--- src/rtl/mem_arbiter_if.sv ---
// mem_arbiter_if: bundles the CPU and GPU request ports and the shared RAM
// port of mem_arbiter. The slave modport is the arbiter's view; the master
// modport is the system side (the two requesters plus the RAM itself).
interface mem_arbiter_if;
    // CPU requester
    logic        cpu_mem_read;
    logic [11:0] cpu_mem_read_addr;
    logic [7:0]  cpu_mem_read_data;
    logic        cpu_mem_read_ack;
    logic        cpu_mem_write;
    logic [11:0] cpu_mem_write_addr;
    logic [7:0]  cpu_mem_write_data;
    logic        cpu_mem_write_ack;

    // GPU requester
    logic        gpu_mem_read;
    logic [11:0] gpu_mem_read_addr;
    logic [7:0]  gpu_mem_read_data;
    logic        gpu_mem_read_ack;
    logic        gpu_mem_write;
    logic [11:0] gpu_mem_write_addr;
    logic [7:0]  gpu_mem_write_data;
    logic        gpu_mem_write_ack;

    // Shared single-port RAM (synchronous read)
    logic        ram_en;
    logic        ram_we;
    logic [11:0] ram_addr;
    logic [7:0]  ram_wdata;
    logic [7:0]  ram_rdata;

    modport slave (
        input  cpu_mem_read, cpu_mem_read_addr,
        input  cpu_mem_write, cpu_mem_write_addr, cpu_mem_write_data,
        output cpu_mem_read_data, cpu_mem_read_ack, cpu_mem_write_ack,
        input  gpu_mem_read, gpu_mem_read_addr,
        input  gpu_mem_write, gpu_mem_write_addr, gpu_mem_write_data,
        output gpu_mem_read_data, gpu_mem_read_ack, gpu_mem_write_ack,
        output ram_en, ram_we, ram_addr, ram_wdata,
        input  ram_rdata
    );

    modport master (
        output cpu_mem_read, cpu_mem_read_addr,
        output cpu_mem_write, cpu_mem_write_addr, cpu_mem_write_data,
        input  cpu_mem_read_data, cpu_mem_read_ack, cpu_mem_write_ack,
        output gpu_mem_read, gpu_mem_read_addr,
        output gpu_mem_write, gpu_mem_write_addr, gpu_mem_write_data,
        input  gpu_mem_read_data, gpu_mem_read_ack, gpu_mem_write_ack,
        input  ram_en, ram_we, ram_addr, ram_wdata,
        output ram_rdata
    );
endinterface

--- src/rtl/mem_arbiter.sv ---
// mem_arbiter: serialises CPU and GPU read/write requests onto the single
// 4 KiB x 8 RAM port. Round-robin between requesters, write before read
// within a requester, one transaction every four cycles:
// IDLE (arbitrate) -> ACCESS (RAM enabled) -> COMPLETE (capture) -> ACK.
module mem_arbiter (
    input  logic          clk,
    input  logic          rst_n,
    mem_arbiter_if.slave  bus
);

    typedef enum logic [1:0] {
        ST_IDLE     = 2'd0,
        ST_ACCESS   = 2'd1,
        ST_COMPLETE = 2'd2,
        ST_ACK      = 2'd3
    } state_t;

    typedef enum logic {
        OWNER_CPU = 1'b0,
        OWNER_GPU = 1'b1
    } owner_t;

    state_t      state;
    state_t      state_next;
    owner_t      owner;        // requester served by the current transaction
    owner_t      last_owner;   // winner of the most recent arbitration
    logic        op_write;     // current transaction is a write

    logic        cpu_pend;
    logic        gpu_pend;
    logic        any_pend;
    owner_t      win_owner;
    logic        win_write;
    logic [11:0] win_addr;
    logic [7:0]  win_wdata;

    // Arbitration: pick the requester (round-robin on ties), then write before read.
    always_comb begin
        // NOTE: every output of a combinational block gets a default first so
        // no path leaves it unassigned, which would otherwise infer a latch.
        cpu_pend  = bus.cpu_mem_read | bus.cpu_mem_write;
        gpu_pend  = bus.gpu_mem_read | bus.gpu_mem_write;
        any_pend  = cpu_pend | gpu_pend;
        win_owner = OWNER_GPU;
        win_write = 1'b0;
        win_addr  = '0;
        win_wdata = '0;

        if (cpu_pend && (!gpu_pend || last_owner == OWNER_GPU)) begin
            win_owner = OWNER_CPU;
        end

        if (win_owner == OWNER_CPU) begin
            win_write = bus.cpu_mem_write;
            win_addr  = bus.cpu_mem_write ? bus.cpu_mem_write_addr : bus.cpu_mem_read_addr;
            win_wdata = bus.cpu_mem_write_data;
        end else begin
            win_write = bus.gpu_mem_write;
            win_addr  = bus.gpu_mem_write ? bus.gpu_mem_write_addr : bus.gpu_mem_read_addr;
            win_wdata = bus.gpu_mem_write_data;
        end
    end

    // Next-state logic: only IDLE waits; every other state advances unconditionally,
    // so a request dropped mid-transaction still lets the FSM return to IDLE.
    always_comb begin
        state_next = state;
        case (state)
            ST_IDLE:     if (any_pend) state_next = ST_ACCESS;
            ST_ACCESS:   state_next = ST_COMPLETE;
            ST_COMPLETE: state_next = ST_ACK;
            ST_ACK:      state_next = ST_IDLE;
            default:     state_next = ST_IDLE;
        endcase
    end

    // State register.
    always_ff @(posedge clk or negedge rst_n) begin
        // NOTE: sequential state uses non-blocking assignments so every register
        // samples the values from before the edge, independent of statement order.
        if (!rst_n) begin
            state <= ST_IDLE;
        end else begin
            state <= state_next;
        end
    end

    // Transaction latch, RAM port drive, read-data capture and ack pulses.
    // ram_addr/ram_wdata double as the latched address/data and hold outside ACCESS.
    always_ff @(posedge clk or negedge rst_n) begin
        if (!rst_n) begin
            owner                 <= OWNER_CPU;
            last_owner            <= OWNER_GPU;
            op_write              <= 1'b0;
            bus.ram_en            <= 1'b0;
            bus.ram_we            <= 1'b0;
            bus.ram_addr          <= '0;
            bus.ram_wdata         <= '0;
            bus.cpu_mem_read_data <= '0;
            bus.gpu_mem_read_data <= '0;
            bus.cpu_mem_read_ack  <= 1'b0;
            bus.cpu_mem_write_ack <= 1'b0;
            bus.gpu_mem_read_ack  <= 1'b0;
            bus.gpu_mem_write_ack <= 1'b0;
        end else begin
            case (state)
                ST_IDLE: begin
                    if (any_pend) begin
                        owner         <= win_owner;
                        last_owner    <= win_owner;
                        op_write      <= win_write;
                        bus.ram_en    <= 1'b1;
                        bus.ram_we    <= win_write;
                        bus.ram_addr  <= win_addr;
                        bus.ram_wdata <= win_wdata;
                    end
                end
                ST_ACCESS: begin
                    bus.ram_en <= 1'b0;
                    bus.ram_we <= 1'b0;
                end
                ST_COMPLETE: begin
                    if (owner == OWNER_CPU) begin
                        if (op_write) begin
                            bus.cpu_mem_write_ack <= 1'b1;
                        end else begin
                            bus.cpu_mem_read_data <= bus.ram_rdata;
                            bus.cpu_mem_read_ack  <= 1'b1;
                        end
                    end else begin
                        if (op_write) begin
                            bus.gpu_mem_write_ack <= 1'b1;
                        end else begin
                            bus.gpu_mem_read_data <= bus.ram_rdata;
                            bus.gpu_mem_read_ack  <= 1'b1;
                        end
                    end
                end
                ST_ACK: begin
                    bus.cpu_mem_read_ack  <= 1'b0;
                    bus.cpu_mem_write_ack <= 1'b0;
                    bus.gpu_mem_read_ack  <= 1'b0;
                    bus.gpu_mem_write_ack <= 1'b0;
                end
                default: begin
                    bus.ram_en <= 1'b0;
                    bus.ram_we <= 1'b0;
                end
            endcase
        end
    end

endmodule

--- src/flat_wrapper.sv ---
// flat-port wrapper written by rule: the top's interface ports become plain ports
module mem_arbiter_flat 
  (clk, rst_n, bus_cpu_mem_read, bus_cpu_mem_read_addr, bus_cpu_mem_write, bus_cpu_mem_write_addr, bus_cpu_mem_write_data, bus_cpu_mem_read_data, bus_cpu_mem_read_ack, bus_cpu_mem_write_ack, bus_gpu_mem_read, bus_gpu_mem_read_addr, bus_gpu_mem_write, bus_gpu_mem_write_addr, bus_gpu_mem_write_data, bus_gpu_mem_read_data, bus_gpu_mem_read_ack, bus_gpu_mem_write_ack, bus_ram_en, bus_ram_we, bus_ram_addr, bus_ram_wdata, bus_ram_rdata);
  mem_arbiter_if bus_i ();
  input  logic clk;
  input  logic rst_n;
  input wire logic [$bits(bus_i.cpu_mem_read)-1:0] bus_cpu_mem_read;
  input wire logic [$bits(bus_i.cpu_mem_read_addr)-1:0] bus_cpu_mem_read_addr;
  input wire logic [$bits(bus_i.cpu_mem_write)-1:0] bus_cpu_mem_write;
  input wire logic [$bits(bus_i.cpu_mem_write_addr)-1:0] bus_cpu_mem_write_addr;
  input wire logic [$bits(bus_i.cpu_mem_write_data)-1:0] bus_cpu_mem_write_data;
  output wire logic [$bits(bus_i.cpu_mem_read_data)-1:0] bus_cpu_mem_read_data;
  output wire logic [$bits(bus_i.cpu_mem_read_ack)-1:0] bus_cpu_mem_read_ack;
  output wire logic [$bits(bus_i.cpu_mem_write_ack)-1:0] bus_cpu_mem_write_ack;
  input wire logic [$bits(bus_i.gpu_mem_read)-1:0] bus_gpu_mem_read;
  input wire logic [$bits(bus_i.gpu_mem_read_addr)-1:0] bus_gpu_mem_read_addr;
  input wire logic [$bits(bus_i.gpu_mem_write)-1:0] bus_gpu_mem_write;
  input wire logic [$bits(bus_i.gpu_mem_write_addr)-1:0] bus_gpu_mem_write_addr;
  input wire logic [$bits(bus_i.gpu_mem_write_data)-1:0] bus_gpu_mem_write_data;
  output wire logic [$bits(bus_i.gpu_mem_read_data)-1:0] bus_gpu_mem_read_data;
  output wire logic [$bits(bus_i.gpu_mem_read_ack)-1:0] bus_gpu_mem_read_ack;
  output wire logic [$bits(bus_i.gpu_mem_write_ack)-1:0] bus_gpu_mem_write_ack;
  output wire logic [$bits(bus_i.ram_en)-1:0] bus_ram_en;
  output wire logic [$bits(bus_i.ram_we)-1:0] bus_ram_we;
  output wire logic [$bits(bus_i.ram_addr)-1:0] bus_ram_addr;
  output wire logic [$bits(bus_i.ram_wdata)-1:0] bus_ram_wdata;
  input wire logic [$bits(bus_i.ram_rdata)-1:0] bus_ram_rdata;
  assign bus_i.cpu_mem_read = bus_cpu_mem_read;
  assign bus_i.cpu_mem_read_addr = bus_cpu_mem_read_addr;
  assign bus_i.cpu_mem_write = bus_cpu_mem_write;
  assign bus_i.cpu_mem_write_addr = bus_cpu_mem_write_addr;
  assign bus_i.cpu_mem_write_data = bus_cpu_mem_write_data;
  assign bus_cpu_mem_read_data = bus_i.cpu_mem_read_data;
  assign bus_cpu_mem_read_ack = bus_i.cpu_mem_read_ack;
  assign bus_cpu_mem_write_ack = bus_i.cpu_mem_write_ack;
  assign bus_i.gpu_mem_read = bus_gpu_mem_read;
  assign bus_i.gpu_mem_read_addr = bus_gpu_mem_read_addr;
  assign bus_i.gpu_mem_write = bus_gpu_mem_write;
  assign bus_i.gpu_mem_write_addr = bus_gpu_mem_write_addr;
  assign bus_i.gpu_mem_write_data = bus_gpu_mem_write_data;
  assign bus_gpu_mem_read_data = bus_i.gpu_mem_read_data;
  assign bus_gpu_mem_read_ack = bus_i.gpu_mem_read_ack;
  assign bus_gpu_mem_write_ack = bus_i.gpu_mem_write_ack;
  assign bus_ram_en = bus_i.ram_en;
  assign bus_ram_we = bus_i.ram_we;
  assign bus_ram_addr = bus_i.ram_addr;
  assign bus_ram_wdata = bus_i.ram_wdata;
  assign bus_i.ram_rdata = bus_ram_rdata;
  mem_arbiter u_core (.clk(clk), .rst_n(rst_n), .bus(bus_i));
endmodule
--- config.mk ---
export PLATFORM = ihp-sg13g2
export DESIGN_NAME = mem_arbiter_flat
export DESIGN_NICKNAME = d
export VERILOG_FILES = /design/src/rtl/mem_arbiter_if.sv /design/src/rtl/mem_arbiter.sv /design/src/flat_wrapper.sv
export SDC_FILE = /design/constraint.sdc
export NUM_CORES = 1
export LEC_CHECK = 0
export ABC_AREA = 1
export BUFFER_PORTS_ARGS = -buffer_cell sg13g2_buf_2
export CAP_MARGIN = 30
export CORE_UTILIZATION = 40
export CTS_CLUSTER_DIAMETER = 100
export DETAILED_ROUTE_END_ITERATION = 8
export PLACE_DENSITY = 0.75
export SYNTH_ARGS = -nofsm -noshare
export SYNTH_HDL_FRONTEND = slang
export SYNTH_SLANG_ARGS = --single-unit
--- constraint.sdc ---
create_clock -name clk -period 1.2 [get_ports clk]
set_clock_uncertainty 0.05 [all_clocks]
set_input_delay 0.18 -clock clk [delete_from_list [all_inputs] [get_ports clk]]
set_output_delay 0.18 -clock clk [all_outputs]
set_load 0.05 [all_outputs]
--- ihp-sg13g2_excerpts/config.mk ---
# From ihp-sg13g2/config.mk (excerpt)
# The design's config.mk overrides what is set with ?=.
export DONT_USE_CELLS += \
sg13g2_lgcp_1 \
sg13g2_sighold \
sg13g2_slgcp_1 \
sg13g2_dfrbp_2
export MIN_ROUTING_LAYER    ?= Metal2
export MAX_ROUTING_LAYER    ?= Metal5
--- ihp-sg13g2_excerpts/tech.lef ---
# From ihp-sg13g2/lef/sg13g2_tech.lef (excerpt)
LAYER Metal1
  TYPE ROUTING ;
  DIRECTION HORIZONTAL ;
  PITCH 0.42 ;
  WIDTH 0.16 ;
END Metal1
LAYER Metal2
  TYPE ROUTING ;
  DIRECTION VERTICAL ;
  PITCH 0.48 ;
  WIDTH 0.20 ;
END Metal2
LAYER Metal3
  TYPE ROUTING ;
  DIRECTION HORIZONTAL ;
  PITCH 0.42 ;
  WIDTH 0.20 ;
END Metal3
LAYER Metal4
  TYPE ROUTING ;
  DIRECTION VERTICAL ;
  PITCH 0.48 ;
  WIDTH 0.20 ;
END Metal4
LAYER Metal5
  TYPE ROUTING ;
  DIRECTION HORIZONTAL ;
  PITCH 0.42 ;
  WIDTH 0.20 ;
END Metal5
# From ihp-sg13g2/lef/sg13g2_stdcell.lef (excerpt)
SITE CoreSite
  CLASS CORE ;
  SIZE 0.48 BY 3.78 ;
END CoreSite
--- ihp-sg13g2_excerpts/setRC.tcl ---
# From ihp-sg13g2/setRC.tcl (excerpt)
# Resistance in kohm and capacitance in pF, per um of wire. Final timing uses extracted values instead.
set_layer_rc -layer Metal2 -resistance 2.53519E-03 -capacitance 1.69121E-04
set_layer_rc -layer Metal3 -resistance 1.54329E-03 -capacitance 1.82832E-04
set_layer_rc -layer Metal4 -resistance 6.31424E-04 -capacitance 1.66454E-04
set_layer_rc -layer Metal5 -resistance 6.84051E-04 -capacitance 8.57431E-05
set_wire_rc -signal -resistance 2.07259E-03 -capacitance 1.73072E-04
set_wire_rc -clock -resistance 2.48603E-03 -capacitance 1.44812E-04
--- ihp-sg13g2_excerpts/cells.lib ---
/* Parts of the Liberty data used for synthesis and timing (excerpt, values as in the source).
   Cells: for some kinds of gate, the type with the most instances after synthesis (run 1). Some
   cells of the worst setup path after synthesis (run 1) are included. Some of that path's arcs have
   their delay table, with only the index points near the path's slews and loads. Of an arc's
   conditions, only those that set its delay on the path are kept. The other tables are samples, cut
   to their first index points. Other cells, attributes and tables are omitted. */
/* ihp-sg13g2/lib/sg13g2_stdcell_typ_1p20V_25C.lib */
library (sg13g2_stdcell_typ_1p20V_25C) {
  delay_model : table_lookup;
  capacitive_load_unit (1,pf);
  leakage_power_unit : "1pW";
  time_unit : "1ns";
  voltage_unit : "1V";
  nom_temperature : 25;
  nom_voltage : 1.2;
  operating_conditions (sg13g2_stdcell_typ_1p20V_25C) {
    process : 1;
    temperature : 25;
    voltage : 1.2;
  }
  lu_table_template (TIMING_DELAY_7x7ds1) {
    variable_1 : input_net_transition;
    variable_2 : total_output_net_capacitance;
  }
  power_lut_template (passive_POWER_7x1ds1) {
    variable_1 : input_transition_time;
  }
  cell (sg13g2_a21oi_1) {
    area : 9.072;
    cell_leakage_power : 114.477;
    pin (Y) {
      direction : "output";
      function : "!((A1*A2)+B1)";
    }
    pin (A1) {
      direction : "input";
      capacitance : 0.00301392;
    }
    pin (A2) {
      direction : "input";
      capacitance : 0.00304949;
    }
    pin (B1) {
      direction : "input";
      capacitance : 0.00287829;
    }
  }
  cell (sg13g2_a21oi_2) {
    area : 14.5152;
    pin (Y) {
      direction : "output";
      function : "!((A1*A2)+B1)";
      timing () {
        related_pin : "B1";
        timing_sense : negative_unate;
        timing_type : combinational;
        when : "(A1 * !A2)";
        cell_rise (TIMING_DELAY_7x7ds1) {
          index_1 ("0.0186, 0.0966");
          index_2 ("0.001, 0.0468");
          values ( \
            "0.0401992, 0.177198", \
            "0.0660543, 0.212434" \
          );
        }
      }
    }
    pin (A1) {
      direction : "input";
      capacitance : 0.00581304;
    }
    pin (A2) {
      direction : "input";
      capacitance : 0.00608028;
    }
    pin (B1) {
      direction : "input";
      capacitance : 0.00564011;
    }
  }
  cell (sg13g2_buf_8) {
    area : 23.5872;
    pin (X) {
      direction : "output";
      function : "A";
      timing () {
        related_pin : "A";
        timing_sense : positive_unate;
        timing_type : combinational;
        cell_rise (TIMING_DELAY_7x7ds1) {
          index_1 ("0.0186, 0.0966");
          index_2 ("0.001, 0.1872, 0.312");
          values ( \
            "0.0558704, 0.128711, 0.172578", \
            "0.0936785, 0.167695, 0.211413" \
          );
        }
      }
    }
    pin (A) {
      direction : "input";
      capacitance : 0.00856578;
    }
  }
  cell (sg13g2_dfrbpq_1) {
    area : 48.9888;
    cell_leakage_power : 510.516;
    pin (Q) {
      direction : "output";
      function : "IQ";
      timing () {
        related_pin : "CLK";
        timing_sense : non_unate;
        timing_type : rising_edge;
        cell_fall (TIMING_DELAY_7x7ds1) {
          index_1 ("0.0186, 0.0966, 0.174");
          index_2 ("0.001, 0.0234");
          values ( \
            "0.154285, 0.209118", \
            "0.191894, 0.246853", \
            "0.217177, 0.272107" \
          );
        }
      }
    }
    pin (CLK) {
      direction : "input";
      capacitance : 0.00276968;
      internal_power () {
        rise_power (passive_POWER_7x1ds1) {
          index_1 ("0.0186, 0.0966");
          values ( \
            "0.0110468, 0.0106605" \
          );
        }
      }
    }
    pin (D) {
      direction : "input";
      capacitance : 0.00141962;
    }
    pin (RESET_B) {
      direction : "input";
      capacitance : 0.00508666;
    }
    ff (IQ,IQN) {
      clear : "RESET_B'";
      clocked_on : "CLK";
      next_state : "D";
    }
  }
  cell (sg13g2_inv_2) {
    area : 7.2576;
    pin (Y) {
      direction : "output";
      function : "!(A)";
      timing () {
        related_pin : "A";
        timing_sense : negative_unate;
        timing_type : combinational;
        cell_fall (TIMING_DELAY_7x7ds1) {
          index_1 ("0.0186, 0.0966");
          index_2 ("0.001, 0.0468");
          values ( \
            "0.0173028, 0.0716669", \
            "0.0342181, 0.117249" \
          );
        }
      }
    }
    pin (A) {
      direction : "input";
      capacitance : 0.00567488;
    }
  }
  cell (sg13g2_nand2_1) {
    area : 7.2576;
    cell_leakage_power : 81.2456;
    pin (Y) {
      direction : "output";
      function : "!(A*B)";
      timing () {
        related_pin : "B";
        timing_sense : negative_unate;
        timing_type : combinational;
        cell_rise (TIMING_DELAY_7x7ds1) {
          index_1 ("0.0186, 0.0966");
          index_2 ("0.001, 0.0234");
          values ( \
            "0.0264791, 0.090237", \
            "0.0522366, 0.133473" \
          );
        }
      }
    }
    pin (A) {
      direction : "input";
      capacitance : 0.00288593;
    }
    pin (B) {
      direction : "input";
      capacitance : 0.00297812;
    }
  }
  cell (sg13g2_nand2_2) {
    area : 10.8864;
    pin (Y) {
      direction : "output";
      function : "!(A*B)";
      timing () {
        related_pin : "B";
        timing_sense : negative_unate;
        timing_type : combinational;
        cell_fall (TIMING_DELAY_7x7ds1) {
          index_1 ("0.0966, 0.174");
          index_2 ("0.001, 0.0468");
          values ( \
            "0.0573555, 0.170153", \
            "0.0707263, 0.201703" \
          );
        }
      }
    }
    pin (A) {
      direction : "input";
      capacitance : 0.00559162;
    }
    pin (B) {
      direction : "input";
      capacitance : 0.00571313;
    }
  }
  cell (sg13g2_nor2_2) {
    area : 10.8864;
    pin (Y) {
      direction : "output";
      function : "!(A+B)";
      timing () {
        related_pin : "B";
        timing_sense : negative_unate;
        timing_type : combinational;
        cell_rise (TIMING_DELAY_7x7ds1) {
          index_1 ("0.0186, 0.0966");
          index_2 ("0.001, 0.0234");
          values ( \
            "0.0310609, 0.0993172", \
            "0.0515849, 0.133242" \
          );
        }
      }
    }
    pin (A) {
      direction : "input";
      capacitance : 0.00580332;
    }
    pin (B) {
      direction : "input";
      capacitance : 0.00560432;
    }
  }
  cell (sg13g2_nor2b_1) {
    area : 9.072;
    cell_leakage_power : 130.258;
    pin (Y) {
      direction : "output";
      function : "!(A+!B_N)";
    }
    pin (A) {
      direction : "input";
      capacitance : 0.00292348;
    }
    pin (B_N) {
      direction : "input";
      capacitance : 0.00226593;
    }
  }
}
Word level (Yosys, flattened, before mapping)
Index checks and enable logic that the tools add are counted.
{"block": "word_totals", "in_bits": 78, "elab_cells": 63, "register_bits": 47}
{"block": "classes", "n_reduce_logical": 14, "mux": 22, "bitwise": 5, "eq_ne": 8}
{"op": "two-way mux 12 bit", "count": 3}
{"op": "AND reduction 3 bit", "count": 6}
{"op": "one-hot mux 1 bit (2 select lines)", "count": 6}
{"op": "two-way mux 1 bit", "count": 10}
{"op": "two-way mux 8 bit", "count": 1}
{"op": "one-hot mux 2 bit (4 select lines)", "count": 1}
{"op": "!= test 2 x 1 -> 1 bit (second input constant)", "count": 3}
{"op": "== test 2 bit (second input constant)", "count": 2}
{"op": "!= test 2 bit (second input constant)", "count": 2}
{"op": "AND reduction 2 bit", "count": 2}
{"op": "nonzero test 2 bit", "count": 2}
{"op": "OR 1 bit", "count": 3}
{"op": "== test 2 x 1 -> 1 bit (second input constant)", "count": 1}
{"op": "zero test 2 bit", "count": 1}
{"op": "two-way mux 2 bit", "count": 1}
{"op": "NOT 1 bit", "count": 2}
{"op": "logical AND 1 bit", "count": 1}
{"op": "zero test 1 bit", "count": 1}
{"op": "logical OR 1 bit", "count": 1}

Longest topological paths before layout
Gate-level depths: netlist (run 1).
{"block": "depth", "ltp_word": 7, "ltp_mapped": 10}

Least setup slack after synthesis (run 1)
No wires, ideal clock.
{"block": "synth_timing", "kind": "register -> register", "start": "register u_core.state[0]", "end": "register u_core.bus.ram_addr[0] (netlist name)", "setup_slack_ns": 0.284, "period_less_slack_ns": 0.916, "arrival_ns": 0.748, "path_stages_with_launch": 9, "setup_ns": 0.117, "path_cell_list": "dfrbpq_1 -> nor2_2 -> inv_2 -> a21oi_2 -> nand2_2 -> inv_4 -> buf_8 -> nand2b_2 -> nand2_1"}
{"block": "synth_via", "elab_chain_cells": 2}
{"element": "start, declared", "line_no": "mem_arbiter.sv:23", "source": "state_t state;"}
{"element": "start signal, assigned", "line_no": "mem_arbiter.sv:84", "source": "state <= state_next;"}
{"element": "zero test 2 bit", "line_no": "mem_arbiter.sv:106", "source": "case (state)"}
{"element": "AND reduction 2 bit (no source line)"}
No other way between the ends.
A chain may end at the register's enable or synchronous reset.

Worst setup path in the final report (run 1)
{"block": "layout_timing", "start": "register u_core.state[0]", "end": "register u_core.bus.ram_wdata[7] (netlist name)"}
{"block": "layout_via", "elab_chain_cells": 2}
{"element": "zero test 2 bit", "line_no": "mem_arbiter.sv:106"}
{"element": "AND reduction 2 bit (no source line)"}
No other way between the ends.

Cells and area after synthesis (run 1), for the excerpt's cell types
{"cell_type": "nand2_1", "count": 65, "area_um2": 471.7}
{"cell_type": "dfrbpq_1", "count": 47, "area_um2": 2302.5}
{"cell_type": "a21oi_1", "count": 34, "area_um2": 308.4}
{"cell_type": "nor2b_1", "count": 33, "area_um2": 299.4}
{"cell_type": "buf_8", "count": 7, "area_um2": 165.1}
{"cell_type": "nor2_2", "count": 3, "area_um2": 32.7}
{"cell_type": "inv_2", "count": 2, "area_um2": 14.5}
{"cell_type": "a21oi_2", "count": 1, "area_um2": 14.5}
{"cell_type": "nand2_2", "count": 1, "area_um2": 10.9}
{"cell_type": "types not in the excerpt (13)", "count": 80, "area_um2": 870.9}
{"cell_type": "all cells", "count": 273, "area_um2": 4490.6}

Slew, load and delay along the worst setup path after synthesis (run 1)
No wires, ideal clock.
{"block": "synth_path_start", "kind": "register -> register", "launch_clock_arrival_ns": 0.0000}
{"cell_type": "dfrbpq_1", "pins": "CLK -> Q", "edges": "rise -> fall", "in_slew_ns": 0.0000, "load_cap_pF": 0.0227, "cell_delay_ns": 0.1985}
{"cell_type": "nor2_2", "pins": "B -> Y", "edges": "fall -> rise", "in_slew_ns": 0.0768, "load_cap_pF": 0.0089, "cell_delay_ns": 0.0739}
{"cell_type": "inv_2", "pins": "A -> Y", "edges": "rise -> fall", "in_slew_ns": 0.0639, "load_cap_pF": 0.0144, "cell_delay_ns": 0.0479}
{"cell_type": "a21oi_2", "pins": "B1 -> Y", "edges": "fall -> rise", "in_slew_ns": 0.0355, "load_cap_pF": 0.0294, "cell_delay_ns": 0.1319}
{"cell_type": "nand2_2", "pins": "B -> Y", "edges": "rise -> fall", "in_slew_ns": 0.1470, "load_cap_pF": 0.0141, "cell_delay_ns": 0.1018}
{"cell_type": "inv_4", "pins": "A -> Y", "edges": "fall -> rise", "in_slew_ns": 0.0669, "load_cap_pF": 0.0174, "cell_delay_ns": 0.0407}
{"cell_type": "buf_8", "pins": "A -> X", "edges": "rise -> rise", "in_slew_ns": 0.0336, "load_cap_pF": 0.0571, "cell_delay_ns": 0.0852}
{"cell_type": "nand2b_2", "pins": "B -> Y", "edges": "rise -> fall", "in_slew_ns": 0.0420, "load_cap_pF": 0.0029, "cell_delay_ns": 0.0382}
{"cell_type": "nand2_1", "pins": "B -> Y", "edges": "fall -> rise", "in_slew_ns": 0.0265, "load_cap_pF": 0.0014, "cell_delay_ns": 0.0303}
{"block": "synth_path_end", "arrival_ns": 0.7483, "t_required_ns": 1.0325, "setup_slack_ns": 0.2842}

==> summary.md, run 1 <==
| Metric | Value |
|---|---|
| Result of the run | complete, no violations |
| Mean cell area of the mapped netlist | 16.4 um2 |
| Horizontal die dimension | 141 um |
| Remaining antenna violation count after routing | 0 |
| Cells after Synth | 273 |
| Post-CTS setup buffer count | 0 |
| Metal3 Routed Length | 4.18 mm |
| Leakage dissipation | 347 nW |
| Normalized max-slew margin | 0.885 |
| Launching element of the worst setup path | u_core.state[0] |
| Max-cap check violation count | 0 |
| Transition time of the tightest slew-check pin | 0.289 ns |
| Number of buffers on the longest clock path | 2 |
| Net Count, Synth | 351 |
| Setup violations, final | 0 |
| Chip Height | 141 um |
| Share of final-layout standard cells stronger than drive strength 1 | 0.378 |
| Wire length after detailed routing | 9.94 mm |
| I/O Pins | 120 |
| Series of cell instances along the critical path | nor2_2, inv_2, nor3_2, buf_8, a21oi_1, nand2_1 |
| Total inserted antenna cells | 0 |
| Global routing usage summed across all routing layers | 0.0688 |
| Layout Cells excl Fill | 413 |
| Crit-path max cell delay | 0.24 ns |
| Number of register bits inferred by synthesis | 47 |
| First-pass GRT wire length | 15.1 mm |
| Count of final hold-check violations | 0 |
| Metal4 wirelength from detailed routing | 184 um |
| Max frequency | 944 MHz |
| Top cell types by occurrence after synthesis | 65 x sg13g2_nand2_1, 47 x sg13g2_dfrbpq_1, 34 x sg13g2_a21oi_1 |
| Post-place instance area | 5580 um2 |
| Crit-path max FO | 8 |
| Detailed Route Iter0 Violations | 140 |
| Average detailed-routed wire length per instance | 24.1 um |
| Clock latency reported for the late side of the worst-skew pair | 0.23 ns |
| RR Startpoint | u_core.state[0] |
| Number of antenna violations at the first check in global routing | 0 |
| Sinks on the clock net | 47 |
| Setup slack at placement | 0.102 ns |
| Family with the most delay on the worst path | simple AND/OR/NAND/NOR gates |
| Slew Limit Fails | 0 |
| Routed length on Metal2 | 5.57 mm |
| Slowest-stage cell, CP | sg13g2_dfrbpq_1 |
| TritonCTS buffer count | 9 |
| Total die area | 19900 um2 |
| Number of global-route vias before repair | 2337 |
| Start point of the worst hold path | bus_gpu_mem_write_data[0] |
| Critical Setup Path Class | flip-flop to flip-flop |
| Largest net degree at the start of global routing | 9 |
| Worst R2R Setup Slack | 0.14 ns |
| Critical path buffers and inverters | 2 |
| Critical Path Sink Type | flip-flop |
| Number of placement rows | 27 |
| Post-route DRC violation count | 0 |
| Synth warnings | 1 |
| Portion of the clock cycle consumed by the worst path in the final layout | 0.883 |
| Clock root cell | sg13g2_buf_4 |
| Setup slack after layout | 0.141 ns |
| Top cell type's share of synthesized area | 0.513 |
| Minimum period implied by the final worst setup slack | 1.06 ns |
| Number of max-fanout violations in the final report | 0 |
| Post-layout net count | 492 |
| Share of synthesized area occupied by flip-flops and latches | 0.513 |
| Total number of vias | 2112 |
| RePlAce Congestion | 0.568 |
| Arrival time at the worst endpoint | 1.12 ns |
| Hold WC Path Type | input port to flip-flop |
| Total power divided by cell area | 1240 nW/um2 |
| VDD IR max | 20500 uV |
| Core outline area | 10800 um2 |
| Distinct cells, synth | 22 |
| Starting density of the core | 0.417 |
| Final global-route overflow total | 0 |
| Leading cell types by total area after synthesis | sg13g2_dfrbpq_1 51%, sg13g2_nand2_1 11%, sg13g2_a21oi_1 6.9% |
| Instance count after placement with tap cells included | 403 |
| Top cell type by total area after synthesis | sg13g2_dfrbpq_1 |
| Number of H-tree branching levels | 3 |
| Total iterations of the first detailed-routing run | 4 |
| TritonCTS clock tree | done |
| Clock slew seen by the registers of the worst setup and hold paths | 0.05 ns |
| Setup TNS | 0 ns |
| Main synth FF type | sg13g2_dfrbpq_1 |
| Number of well taps | 0 |
| Area of the mapped netlist | 4490 um2 |
| DR vias/cell | 5.11 |
| Required @ worst endpoint | 1.26 ns |
| Area of all placed cells without fillers | 5720 um2 |
| PortBufs | 119 |
| Area growth syn-to-layout | 27.4% |
| Setup repair after global routing missed its margin | no |
| HPWL reported at the end of detailed placement | 8.27 mm |
| Hold buffer count at CTS | 0 |
| Count leader, synth | sg13g2_nand2_1 |
| Crit start category | flip-flop |
power by group:
part           switching (mW)  internal [mW]
logic                    2.02           1.05
clock network           0.334          0.278
registers               0.242           3.18
total                    2.60           4.51
routing by layer:
metal   GRT usage  vias up  part of all wire
Metal1          -     1190                 -
Metal2      0.176      900              0.56
Metal3      0.105       22              0.42
Metal4    0.00351        0             0.019
Metal5          0        -                 0
layout make-up:
cell class | instances | area [um2]
repair buffers | 144 | 1340
inverters | 19 | 112
flip-flops and latches | 47 | 2300
fillers | 641 | 5060
clock buffers | 9 | 131
multi-input cells | 193 | 1830
clock inverters | 1 | 5.44
through the flow:
step           power, mW  hold slack, ns  utilization
2_1_floorplan       5.68           0.227            -
3_3_place_gp        6.49           0.227        0.518
3_5_place_dp        6.56           0.231        0.518
4_1_cts             7.18          0.0557        0.531
5_1_grt             7.52          0.0476        0.531
6_report            7.11          0.0658        0.531
tightest hold or removal path: cells and delay by family:
family                 cells  cell delay (ns)
AND/OR/NAND/NOR            2             0.07
buffers and inverters      1             0.06
layout by cell type, fill, tap and decap left out, types with 2 or more instances in the layout:
| master | netlist | layout |
|---|---|---|
| sg13g2_nand2b_2 | 12 | 12 |
| sg13g2_buf_1 | 3 | 18 |
| sg13g2_o21ai_1 | 22 | 22 |
| sg13g2_inv_2 | 2 | 2 |
| sg13g2_nor2_1 | 3 | 3 |
| sg13g2_buf_4 | 4 | 10 |
| sg13g2_and2_1 | 2 | 2 |
| sg13g2_buf_2 | 0 | 121 |
| sg13g2_dfrbpq_1 | 47 | 47 |
| sg13g2_nand2_1 | 65 | 65 |
| sg13g2_nor2b_1 | 33 | 33 |
| sg13g2_mux2_1 | 12 | 12 |
| sg13g2_inv_1 | 16 | 17 |
| sg13g2_nor2_2 | 3 | 3 |
| sg13g2_a21oi_1 | 34 | 34 |
| sg13g2_buf_8 | 7 | 4 |
| sg13g2_nand3_1 | 2 | 2 |
flip-flops by register name, indices dropped and copies added, names as in the netlist:
signal and count:
u_core.bus.gpu_mem_write_ack 1, u_core.op_write 1, u_core.bus.ram_we 1, u_core.bus.gpu_mem_read_ack 1, u_core.bus.ram_en 1, u_core.bus.ram_addr 12
u_core.state 2, u_core.bus.cpu_mem_write_ack 1, u_core.bus.gpu_mem_read_data 8, u_core.bus.ram_wdata 8, u_core.owner 1, u_core.last_owner 1
u_core.bus.cpu_mem_read_data 8, u_core.bus.cpu_mem_read_ack 1
repair_timing:
action,CTS,global route
hold endpoints to repair,0,0
resized for setup,0,0
endpoints found under the setup margin,0,8
cell families (layout without fill, tap and decap cells):
group / after synthesis / count (layout) / share of synthesized area
buffers and inverters: 33 / 173 / 0.0796
AOI/OAI and AO/OA: 58 / 58 / 0.119
muxes: 12 / 12 / 0.0485
DFF: 47 / 47 / 0.513
and+or+nand+nor: 122 / 122 / 0.237
xor gates and xnor gates: 1 / 1 / 0.00323
path summary, 6_finish.rpt:
kind                                                endpoint  cells past startpoint
worst max-delay path                 u_core.bus.ram_wdata[7]                      6
worst min register to register  u_core.bus.gpu_mem_write_ack                      2
max in group asynchronous                    u_core.state[1]                      2
min in group asynchronous            u_core.bus.ram_wdata[6]                      1
worst min-delay path                 u_core.bus.ram_wdata[0]                      3
worst max register to register       u_core.bus.ram_wdata[7]                      6
No activity file was read; power rests on OpenSTA's default activity.
==> inputs of run 2 (changes only) <==
--- a/config.mk
+++ b/config.mk
@@ -8,10 +8,10 @@
 export ABC_AREA = 1
 export BUFFER_PORTS_ARGS = -buffer_cell sg13g2_buf_2
 export CAP_MARGIN = 30
-export CORE_UTILIZATION = 40
+export CORE_UTILIZATION = 45
 export CTS_CLUSTER_DIAMETER = 100
 export DETAILED_ROUTE_END_ITERATION = 8
-export PLACE_DENSITY = 0.75
+export PLACE_DENSITY = 0.76
 export SYNTH_ARGS = -nofsm -noshare
 export SYNTH_HDL_FRONTEND = slang
 export SYNTH_SLANG_ARGS = --single-unit
==> run 2 against run 1 <==
- non-clock buffer count is 12 higher
- wire length grew 1.4%
- sequential share of layout area fell by 0.49 points
- largest power group unchanged
- largest cell class unchanged
- worst setup slack lost 0.0062 ns
- total power fell by 0.20%
- highest routed layer unchanged
==> summary.md, run 2 (synthesis gave the netlist of run 1 again) <==
| Metric | Value |
|---|---|
| Setup TNS | 0 ns |
| Count of final hold-check violations | 0 |
| TritonCTS buffer count | 9 |
| Largest net degree at the start of global routing | 9 |
| Metal4 wirelength from detailed routing | 70 um |
| Chip Height | 135 um |
| Minimum period implied by the final worst setup slack | 1.07 ns |
| Commonest cells after routing, fill and taps aside | 121 x sg13g2_buf_2, 65 x sg13g2_nand2_1, 47 x sg13g2_dfrbpq_1 |
| Result of the run | complete, no violations |
| Launching element of the worst setup path | u_core.state[0] |
| DR vias/cell | 5.12 |
| Required @ worst endpoint | 1.27 ns |
| Hold WC Path Type | input port to flip-flop |
| Area growth syn-to-layout | 28.9% |
| Instance count after placement with tap cells included | 413 |
| Number of max-fanout violations in the final report | 0 |
| Setup slack at placement | 0.0952 ns |
| Horizontal die dimension | 135 um |
| Metal3 Routed Length | 4.65 mm |
| VDD IR max | 16400 uV |
| Crit-path max FO | 7 |
| Number of placement rows | 26 |
| Final total power | 7.10 mW |
| Leakage dissipation | 282 nW |
| Number of H-tree branching levels | 3 |
| HPWL reported at the end of detailed placement | 8.50 mm |
| Flip-flop count of the largest register, all copies and words added | 12 |
| Final global-route overflow total | 0 |
| Crit start category | flip-flop |
| Clock slew seen by the registers of the worst setup and hold paths | 0.04 ns |
| Slew Limit Fails | 0 |
| Hold buffer count at CTS | 0 |
| Critical Path Sink Type | flip-flop |
| Total inserted antenna cells | 0 |
| Total power divided by cell area | 1230 nW/um2 |
| Number of well taps | 0 |
| Start point of the worst hold path | bus_gpu_mem_write_data[4] |
| Total number of vias | 2177 |
| Sinks on the clock net | 47 |
| TritonCTS clock tree | done |
| Post-route DRC violation count | 0 |
| Critical Setup Path Class | flip-flop to flip-flop |
| Wire length after detailed routing | 10.1 mm |
| Portion of the clock cycle consumed by the worst path in the final layout | 0.888 |
| Max-cap check violation count | 0 |
| Post-layout net count | 504 |
| Share of final-layout standard cells stronger than drive strength 1 | 0.365 |
| Number of antenna violations at the first check in global routing | 0 |
| Number of global-route vias before repair | 2340 |
| Setup violations, final | 0 |
| Average detailed-routed wire length per instance | 23.7 um |
| First-pass GRT wire length | 15.2 mm |
| RR Startpoint | u_core.state[0] |
| Routed length on Metal2 | 5.35 mm |
| Leading cell type in the layout, fill and taps excluded | sg13g2_buf_2 |
| Fillers | 546 |
| Clock latency reported for the late side of the worst-skew pair | 0.23 ns |
| Total die area | 18200 um2 |
| Layout Cells excl Fill | 425 |
| Starting density of the core | 0.460 |
| Transition time of the tightest slew-check pin | 0.240 ns |
| Setup slack after layout | 0.135 ns |
| Post-CTS Resized | 0 |
| I/O Pins | 120 |
| Normalized max-slew margin | 0.904 |
| PortBufs | 119 |
| Number of buffers on the longest clock path | 2 |
| RePlAce Congestion | 0.612 |
| Detailed Route Iter0 Violations | 122 |
| Setup repair after global routing missed its margin | no |
| Total iterations of the first detailed-routing run | 6 |
| Max frequency | 939 MHz |
| Remaining antenna violation count after routing | 0 |
| Arrival time at the worst endpoint | 1.13 ns |
| Core outline area | 9770 um2 |
| Clock root cell | sg13g2_buf_4 |
| Global routing usage summed across all routing layers | 0.0775 |
| Largest register by flop count | u_core.bus.ram_addr |
run 2: cell types whose count changed in the layout (fill, tap and decap cells not counted):
cell and change:
sg13g2_buf_1 +13, sg13g2_buf_8 -1
run 2: per-stage QoR:
stage                     utilization  hold WS [ns]  area (um2)
after CTS                       0.591        0.0542        5780
after global placement          0.577         0.226        5640
after global routing            0.593        0.0388        5790
final                           0.593        0.0622        5790
after detailed placement        0.577         0.230        5640
after floorplan                     -         0.227        4490
run 2: report_power, final:
part	total, mW	switching, mW	internal, mW
registers	3.44	0.258	3.18
logic	3.06	2.02	1.04
clock network	0.598	0.320	0.278
run 2: area by class of cell:
type	count	area, um2	share of cell area
Sequential cell	47	2300	0.398
Clock inverter	1	5.44	0.000940
Inverter	19	112	0.0194
Clock buffer	9	131	0.0226
Timing Repair Buffer	156	1410	0.243
Multi-Input combinational cell	193	1830	0.316
run 2: what timing repair did:
item | in CTS | in global routing
setup endpoints to repair | 0 | 3
hold endpoints to repair | 0 | 0
setup buffers | 0 | 2
run 2: critical path: stages, from the launching register on:
cell             delay, ns
sg13g2_dfrbpq_1       0.24
sg13g2_nor2_2         0.09
sg13g2_inv_2          0.06
sg13g2_a21oi_2        0.12
sg13g2_buf_1          0.20
sg13g2_nor2b_1        0.07
sg13g2_a21oi_1        0.07
sg13g2_nand2_1        0.06
run 2: worst paths after layout:
| check | cells after the start | slack [ns] | endpoint |
|---|---|---|---|
| max | 7 | 0.13 | u_core.bus.ram_addr[10] |
| min | 3 | 0.06 | u_core.bus.ram_wdata[4] |
| max reg2reg | 7 | 0.13 | u_core.bus.ram_addr[10] |
| min reg2reg | 2 | 0.24 | u_core.bus.gpu_mem_read_data[4] |
| max in group asynchronous | 3 | 0.62 | u_core.bus.cpu_mem_write_ack |
| min in group asynchronous | 1 | 0.13 | u_core.bus.cpu_mem_read_data[1] |
run 2: metal layers:
metal | up-vias | part of all wire | global-route usage
Metal1 | 1218 | - | -
Metal2 | 943 | 0.53 | 0.190
Metal3 | 16 | 0.46 | 0.127
Metal4 | 0 | 0.0069 | 0
Metal5 | - | 0 | 0
==> inputs of run 3 (changes only) <==
--- a/config.mk
+++ b/config.mk
@@ -8,10 +8,10 @@
 export ABC_AREA = 1
 export BUFFER_PORTS_ARGS = -buffer_cell sg13g2_buf_2
 export CAP_MARGIN = 30
-export CORE_UTILIZATION = 45
+export CORE_UTILIZATION = 49
 export CTS_CLUSTER_DIAMETER = 100
 export DETAILED_ROUTE_END_ITERATION = 8
-export PLACE_DENSITY = 0.76
+export PLACE_DENSITY = 0.82
 export SYNTH_ARGS = -nofsm -noshare
 export SYNTH_HDL_FRONTEND = slang
 export SYNTH_SLANG_ARGS = --single-unit
==> constraint.sdc (replaced) <==
create_clock -name clk -period 1.15 [get_ports clk]
set_clock_uncertainty 0.05 [all_clocks]
set_input_delay 0.1725 -clock clk [delete_from_list [all_inputs] [get_ports clk]]
set_output_delay 0.1725 -clock clk [all_outputs]
set_load 0.05 [all_outputs]
==> run 3 against run 2 <==
- critical path depth is 1 lower
- flip-flop and latch count stayed put
- sequential share of layout area is 0.52 points higher
- first-iteration DRC count is 25% lower
- non-clock buffer count is 6 lower
- core utilization is 7.0 points higher
- count of clock-buffer cells in the layout stayed put
- global-route usage is 0.10 points higher
- total power is 3.4% higher
- cell count is 1.4% lower
- largest cell class unchanged
- highest routed layer unchanged
==> summary.md, run 3 (synthesis gave the netlist of run 1 again) <==
| Metric | Value |
|---|---|
| Result of the run | complete, no violations |
| Clock latency reported for the late side of the worst-skew pair | 0.22 ns |
| Required @ worst endpoint | 1.21 ns |
| Horizontal die dimension | 131 um |
| Hold WC Path Type | input port to flip-flop |
| Sinks on the clock net | 47 |
| Starting density of the core | 0.521 |
| Portion of the clock cycle consumed by the worst path in the final layout | 0.933 |
| Post-route DRC violation count | 0 |
| Max frequency | 932 MHz |
| Count of final hold-check violations | 0 |
| Transition time of the tightest slew-check pin | 0.237 ns |
| Total die area | 17100 um2 |
| Leakage dissipation | 217 nW |
| Normalized max-slew margin | 0.905 |
| First-pass GRT wire length | 14.9 mm |
| Critical Path Sink Type | flip-flop |
| Setup slack after layout | 0.0772 ns |
| TritonCTS buffer count | 9 |
| Total power divided by cell area | 1280 nW/um2 |
| TritonCTS clock tree | done |
| Metal4 wirelength from detailed routing | 207 um |
| Slowest-stage cell, CP | sg13g2_dfrbpq_1 |
| Average detailed-routed wire length per instance | 23.5 um |
| Final global-route overflow total | 0 |
| Post-layout net count | 498 |
| Setup repair after global routing missed its margin | no |
| Crit-path max cell delay | 0.23 ns |
| Leading cell type in the layout, fill and taps excluded | sg13g2_buf_2 |
| Slew Limit Fails | 0 |
| Total iterations of the first detailed-routing run | 6 |
| Chip Height | 131 um |
| Global routing usage summed across all routing layers | 0.0785 |
| Total inserted antenna cells | 0 |
| Series of cell instances along the critical path | nor2_2, inv_2, nor3_2, buf_1, a21oi_1, nand2_1 |
| Hold buffer count at CTS | 0 |
| Critical Setup Path Class | flip-flop to flip-flop |
| Commonest cells after routing, fill and taps aside | 126 x sg13g2_buf_2, 65 x sg13g2_nand2_1, 47 x sg13g2_dfrbpq_1 |
| Wire length after detailed routing | 9.84 mm |
| HPWL reported at the end of detailed placement | 8.42 mm |
| Share of final-layout standard cells stronger than drive strength 1 | 0.375 |
| Fillers | 451 |
| RePlAce Congestion | 0.551 |
| Detailed Route Iter0 Violations | 91 |
| Family with the most delay on the worst path | simple AND/OR/NAND/NOR gates |
| Core outline area | 8620 um2 |
| Setup TNS | 0 ns |
| VDD IR max | 9530 uV |
| Critical path buffers and inverters | 2 |
| Crit start category | flip-flop |
| Clock slew seen by the registers of the worst setup and hold paths | 0.04 ns |
| Number of buffers on the longest clock path | 2 |
| Remaining antenna violation count after routing | 0 |
| Max-cap check violation count | 0 |
| Largest net degree at the start of global routing | 9 |
| Largest register by flop count | u_core.bus.ram_addr |
| Flip-flop count of the largest register, all copies and words added | 12 |
| Number of antenna violations at the first check in global routing | 0 |
| PortBufs | 119 |
| Minimum period implied by the final worst setup slack | 1.07 ns |
| Routed length on Metal2 | 6.00 mm |
| Total number of vias | 2192 |
| Number of H-tree branching levels | 3 |
| DR vias/cell | 5.23 |
| Setup violations, final | 0 |
| Arrival time at the worst endpoint | 1.13 ns |
| Metal3 Routed Length | 3.63 mm |
| I/O Pins | 120 |
| Number of well taps | 0 |
| Clock root cell | sg13g2_buf_4 |
| Number of max-fanout violations in the final report | 0 |
| Crit-path max FO | 8 |
| Area growth syn-to-layout | 27.3% |
| Number of global-route vias before repair | 2298 |
| Number of placement rows | 24 |
| Setup slack at placement | 0.0481 ns |
==> run 3: cell types whose count changed in the layout (fill, tap and decap cells not counted), sizes merged <==
| cell | change |
|---|---|
| buf | -6 |
==> run 3: where the power goes <==
group | switching, mW | internal [mW]
registers | 0.255 | 3.32
logic | 2.11 | 1.04
clock network | 0.326 | 0.290
total | 2.69 | 4.65
==> run 3: metal layers <==
metal,share of wire,up-vias,GRT usage
Metal2,0.61,953,0.226
Metal1,-,1204,-
Metal3,0.37,35,0.104
Metal5,0,-,0
Metal4,0.021,0,0
==> run 3: area by class of cell <==
cell class,count,area (um2),area share
clock buffer,9,131,0.0229
clock inverter,1,5.44,0.000952
inverter,19,112,0.0197
multi-input combinational,193,1830,0.320
sequential,47,2300,0.403
timing repair buffer,150,1330,0.233
==> run 3: path summary, 6_finish.rpt <==
check,slack (ns),cells past startpoint,from,end
min in group asynchronous,0.13,1,rst_n,u_core.bus.ram_addr[4]
setup / recovery,0.08,6,u_core.state[0],u_core.bus.ram_wdata[2]
hold reg to reg,0.24,2,u_core.bus.gpu_mem_read_data[5],u_core.bus.gpu_mem_read_data[5]
hold / removal,0.07,3,bus_gpu_mem_write_data[5],u_core.bus.ram_wdata[5]
max in group asynchronous,0.54,3,rst_n,u_core.state[0]
setup reg to reg,0.08,6,u_core.state[0],u_core.bus.ram_wdata[2]
==> run 3: repair_timing <==
| item | CTS | global route |
|---|---|---|
| resized for setup | 0 | 4 |
| setup buffers | 0 | 0 |
| endpoints found under the setup margin | 0 | 11 |
==> run 3: worst min-delay path: stages <==
cell and delay, ns:
sg13g2_buf_2 0.06, sg13g2_nand2_1 0.03, sg13g2_nand2_1 0.04
==> run 3: metrics by stage <==
stage	hold slack, ns	total power, mW	util	cells	cell area, um2
final	0.0670	7.33	0.663	419	5720
after global routing	0.0459	7.72	0.663	419	5720
after CTS	0.0575	7.39	0.662	419	5710
after detailed placement	0.231	6.77	0.646	409	5570
after global placement	0.225	6.68	0.646	409	5570
after floorplan	0.220	5.93	-	273	4490
